**src/rtl/aik_digit_accum.sv**
```systemverilog
// Collects NUM_DIGITS decoded decimal digits (most significant digit first) into one
// unsigned binary value. The result is offered on a valid/ready handshake with a sticky bad-digit flag.
module aik_digit_accum #(
  parameter int NUM_DIGITS = 4,
  parameter int OUT_W      = 14
) (
  input  logic             clk,
  input  logic             rst_n,
  input  logic             start,
  input  logic             digit_valid,
  output logic             digit_ready,
  input  logic [3:0]       digit_bin,
  input  logic             digit_invalid,
  output logic             out_valid,
  input  logic             out_ready,
  output logic [OUT_W-1:0] value,
  output logic             err,
  output logic             busy
);

  localparam int CNT_W = (NUM_DIGITS > 1) ? $clog2(NUM_DIGITS) : 1;
  localparam logic [CNT_W-1:0] LAST_CNT = CNT_W'(NUM_DIGITS - 1);

  typedef enum logic [1:0] {
    IDLE,
    ACCUM,
    DONE
  } state_t;

  state_t           state, state_nxt;
  logic [OUT_W-1:0] acc, acc_nxt;
  logic [CNT_W-1:0] cnt, cnt_nxt;
  logic             err_nxt;
  logic             accept;
  logic             bad;
  logic [OUT_W-1:0] contrib;

  // Every output is decoded from state or taken straight from a register.
  assign digit_ready = (state == ACCUM);
  assign out_valid   = (state == DONE);
  assign busy        = (state != IDLE);
  assign value       = acc;

  assign accept  = digit_valid & digit_ready;
  assign bad     = digit_invalid | (digit_bin > 4'd9);
  assign contrib = bad ? '0 : OUT_W'(digit_bin);

  always_ff @(posedge clk) begin
    if (!rst_n) begin
      state <= IDLE;
      acc   <= '0;
      cnt   <= '0;
      err   <= 1'b0;
    end else begin
      state <= state_nxt;
      acc   <= acc_nxt;
      cnt   <= cnt_nxt;
      err   <= err_nxt;
    end
  end

  always_comb begin
    state_nxt = state;
    acc_nxt   = acc;
    cnt_nxt   = cnt;
    err_nxt   = err;
    case (state)
      IDLE: begin
        if (start) begin
          state_nxt = ACCUM;
          acc_nxt   = '0;
          cnt_nxt   = '0;
          err_nxt   = 1'b0;
        end
      end
      ACCUM: begin
        if (accept) begin
          // acc*10 as shift-and-add; a contribution of at most 9 cannot overflow OUT_W.
          acc_nxt = (acc << 3) + (acc << 1) + contrib;
          cnt_nxt = cnt + 1'b1;
          if (bad) begin
            err_nxt = 1'b1;
          end
          if (cnt == LAST_CNT) begin
            state_nxt = DONE;
          end
        end
      end
      DONE: begin
        if (out_ready) begin
          if (start) begin
            state_nxt = ACCUM;
            acc_nxt   = '0;
            cnt_nxt   = '0;
            err_nxt   = 1'b0;
          end else begin
            state_nxt = IDLE;
          end
        end
      end
      default: state_nxt = IDLE;
    endcase
  end

endmodule

```
**config.mk**
```make
export PLATFORM = asap7
export DESIGN_NAME = aik_digit_accum
export DESIGN_NICKNAME = d
export VERILOG_FILES = /design/src/rtl/aik_digit_accum.sv
export SDC_FILE = /design/constraint.sdc
export NUM_CORES = 1
export LEC_CHECK = 0
export ABC_AREA = 1
export BUFFER_PORTS_ARGS = -buffer_cell BUFx2_ASAP7_75t_R
export CAP_MARGIN = 15
export CORE_ASPECT_RATIO = 0.9
export CORE_UTILIZATION = 50
export CORNER = TC
export DETAILED_ROUTE_END_ITERATION = 16
export GPL_TIMING_DRIVEN = 0
export PLACE_DENSITY_LB_ADDON = 0.15
export SYNTH_ARGS = -nofsm -noshare
export SYNTH_HDL_FRONTEND = slang
export SYNTH_SLANG_ARGS = --single-unit
```
**constraint.sdc**
```tcl
# times in ps, capacitances in fF
create_clock -name clk -period 550 [get_ports clk]
set_clock_uncertainty 15 [all_clocks]
set_input_delay 165 -clock clk [delete_from_list [all_inputs] [get_ports clk]]
set_output_delay 165 -clock clk [all_outputs]
set_load 5 [all_outputs]
```
==> impl_metrics.yaml <==
setup_path:
  timing.rr.end: "value[13]$_SDFFE_PN0P_"
  r2r-start: "value[2]$_SDFFE_PN0P_"
  critPathCaptureType: "register"
  start_kind: "input port"
  critPathRequiredTime_ps: 567
  critPathMaxFanout: 5
  worstSetupPathType: "in -> reg"
  ff2ff_setup_slack_ps: 113
  critPathArrivalTime_ps: 544
  reg2regPathDepth: 11
logic_synthesis:
  post-synth-top-count-cell: "INVx1"
  ys_top_cells_by_count: "41 x INVx1, 27 x NAND2x1, 21 x AOI21x1"
  seq_area_frac_synth_pct: 21.8
  syn_area_sq_um: 25.5
  synth.distinct_cells: 28
  synthCells: 226
  syn_avg_cell_area_sq_um: 0.113
  yosysWarnings: 1
  synthTopCellsByArea: "DFFHQNx1 22%, AOI21x1 9.6%, NAND2x1 9.3%"
  synth-main-ff-cell: "DFFHQNx1"
  synth_nets: 239
  async_flop_share_pct: 0
  ys_ff_latch: 19
  synth_top_area_share_pct: 21.8
  synth.largest_area_cell: "DFFHQNx1"
detailed_routing:
  wl_um: 411
  drt_iter0_markers: 28
  wl_per_cell_um: 1.35
  drc: 0
  vias_per_cell: 5.77
  vias: 1759
  drt_pass1_iterations: 4
  postRouteAntennaNets: 0
place:
  port_buffers: 27
  gp_congestion: 0.515
  dp_hpwl_um: 344
  placed_area_sq_um: 28.8
  post-place-ws_ps: -41.8
floorplan:
  die_h_um: 8.77
  io-pin-count: 28
  die_width_um: 9.52
  fp-row-count: 24
  core_area_sq_um: 48.3
  die_area_sq_um: 83.5
  start_util_pct: 52.7
sta:
  fin_ws_ps: 23.4
  holdWs_ps: 45.6
  fin_crit_sh_pct: 95.7
  rsz0062_at_grt: "false"
  slew_headroom_pct: 63.6
  max_freq_ghz: 1.90
  fin_setup_tns_ps: 0
  layout_min_cycle_time_ps: 527
  tightest_slew_ps: 116
  hold_viol: 0
  final_max_slew_viol_count: 0
  setup_viol_count_final: 0
grt:
  grt_pass1_wl_um: 695
  track_usage_pct: 6.44
  grt_max_degree: 12
  grt_pass1_vias: 1720
  grt-ovfl-total: 0
power:
  p_seq_share_pct: 45.6
  sw_frac_of_total_pct: 31.8
  p_comb_share_pct: 25.8
  power_frac_clock_pct: 28.6
  p_sw_uw: 30.1
  power.internal_uw: 64.7
  ir_worst_vdd_mv: 1.19
  p_per_area_nw_per_um2: 3240
  power_uw: 94.9
  leakagePower_uw: 0.0281
flow_run:
  maxCapViolCount: 0
worst_hold_path:
  hold_end: "cnt[0]$_SDFFE_PN0P_"
  min-delay-start: "cnt[0]$_SDFFE_PN0P_"
  min_path_type: "reg -> reg"
  whs_path_depth: 1
clock_tree:
  cts_resized: 0
  path_clk_slew_ps: 36
  postCtsSetupBuffers: 0
  cts_hold_buf: 0
  clock_sinks: 19
  clk_latency_ps: 47
  cts_buffer_depth: 2
  cts_tree: "done"
  clock-root-buffer: "BUFx2"
  htree_num_levels: 1
  cts_buffers: 3
layout:
  drive_gt1_share_pct: 32.3
  antenna_cells: 0
  final_cell_area_sq_um: 29.3
  final_nets: 271
  area_delta_synth_final_pct: 14.9
outcome:
  outcome: "finished clean"
## cells by family after synthesis
family	Yosys count	share of synthesized area, %
fa+ha+maj	3	2.40
xor+xnor	21	13.5
simple gates	65	23.0
buf+inv	50	9.85
flops	19	21.8
compound gates	68	29.5
## cell type report
| cell class | count | area, sq um |
|---|---|---|
| timing repair buffer | 27 | 1.97 |
| multi-input combinational | 157 | 17.4 |
| fill | 313 | 19.0 |
| tap | 48 | 1.40 |
| sequential | 19 | 5.54 |
| clock buffer | 4 | 0.423 |
| buffer | 6 | 0.525 |
| inverter | 44 | 1.98 |
## power by group through the flow
stage,clock network (uW),logic [uW],registers (uW)
2_1_floorplan,0,19.9,45.1
3_3_place_gp,0,24.6,45.2
3_5_place_dp,0,24.6,45.2
4_1_cts,27.4,24.7,43.3
5_1_grt,28.4,25.7,43.4
6_report,27.1,24.5,43.3
## state kept, by name, summed over array words and instances, names as in the netlist
name	count
value	14
cnt	2
state	2
err	1
## per-layer routing
layer | GRT usage, % | up-vias | wire length (um)
M6 | 0 | 0 | 0
M7 | 0 | - | 0
M2 | 13.7 | 925 | 163
M5 | 1.54 | 0 | 10
M4 | 3.15 | 14 | 38
M1 | - | 759 | -
M3 | 12.9 | 61 | 197
## placed cells by master (no fill, tap or decap), types with 3 or more instances in the layout
cell type / instances
AND3x1: 4
NAND2x1: 27
AO21x1: 16
XOR2x2: 14
OA21x2: 6
DFFHQNx1: 19
BUFx2: 34
INVx1: 41
XOR2x1: 4
FAx1: 3
OAI21x1: 17
NOR2x1: 14
AND2x2: 13
OR2x2: 4
AOI21x1: 21
## how the worst max path moves through the flow
stage	startpoint	to	slack, ps	cells past startpoint
after floorplan	digit_bin[2]	value[13]$_SDFFE_PN0P_	5	14
after global placement	digit_bin[1]	value[13]$_SDFFE_PN0P_	-42	15
after detailed placement	digit_bin[1]	value[13]$_SDFFE_PN0P_	-42	15
after CTS	digit_bin[1]	value[13]$_SDFFE_PN0P_	9	15
after global routing	digit_bin[1]	value[13]$_SDFFE_PN0P_	0.9	15
final	digit_bin[1]	value[13]$_SDFFE_PN0P_	23	15
## worst max-delay path, stage by stage
cell,delay (ps)
BUFx2,19
OAI21x1,17
AND2x2,32
NAND2x1,11
INVx1,13
FAx1,63
FAx1,50
FAx1,42
AOI21x1,27
AOI21x1,19
OAI21x1,28
AOI21x1,16
AOI21x1,15
NAND2x1,12
AOI21x1,12
## metrics by stage
| stage | instances | utilization (%) |
|---|---|---|
| 2_1_floorplan | 226 | - |
| 3_3_place_gp | 301 | 59.7 |
| 3_5_place_dp | 301 | 59.7 |
| 4_1_cts | 305 | 60.6 |
| 5_1_grt | 305 | 60.6 |
| 6_report | 305 | 60.6 |
No activity file was read; power rests on OpenSTA's default activity.
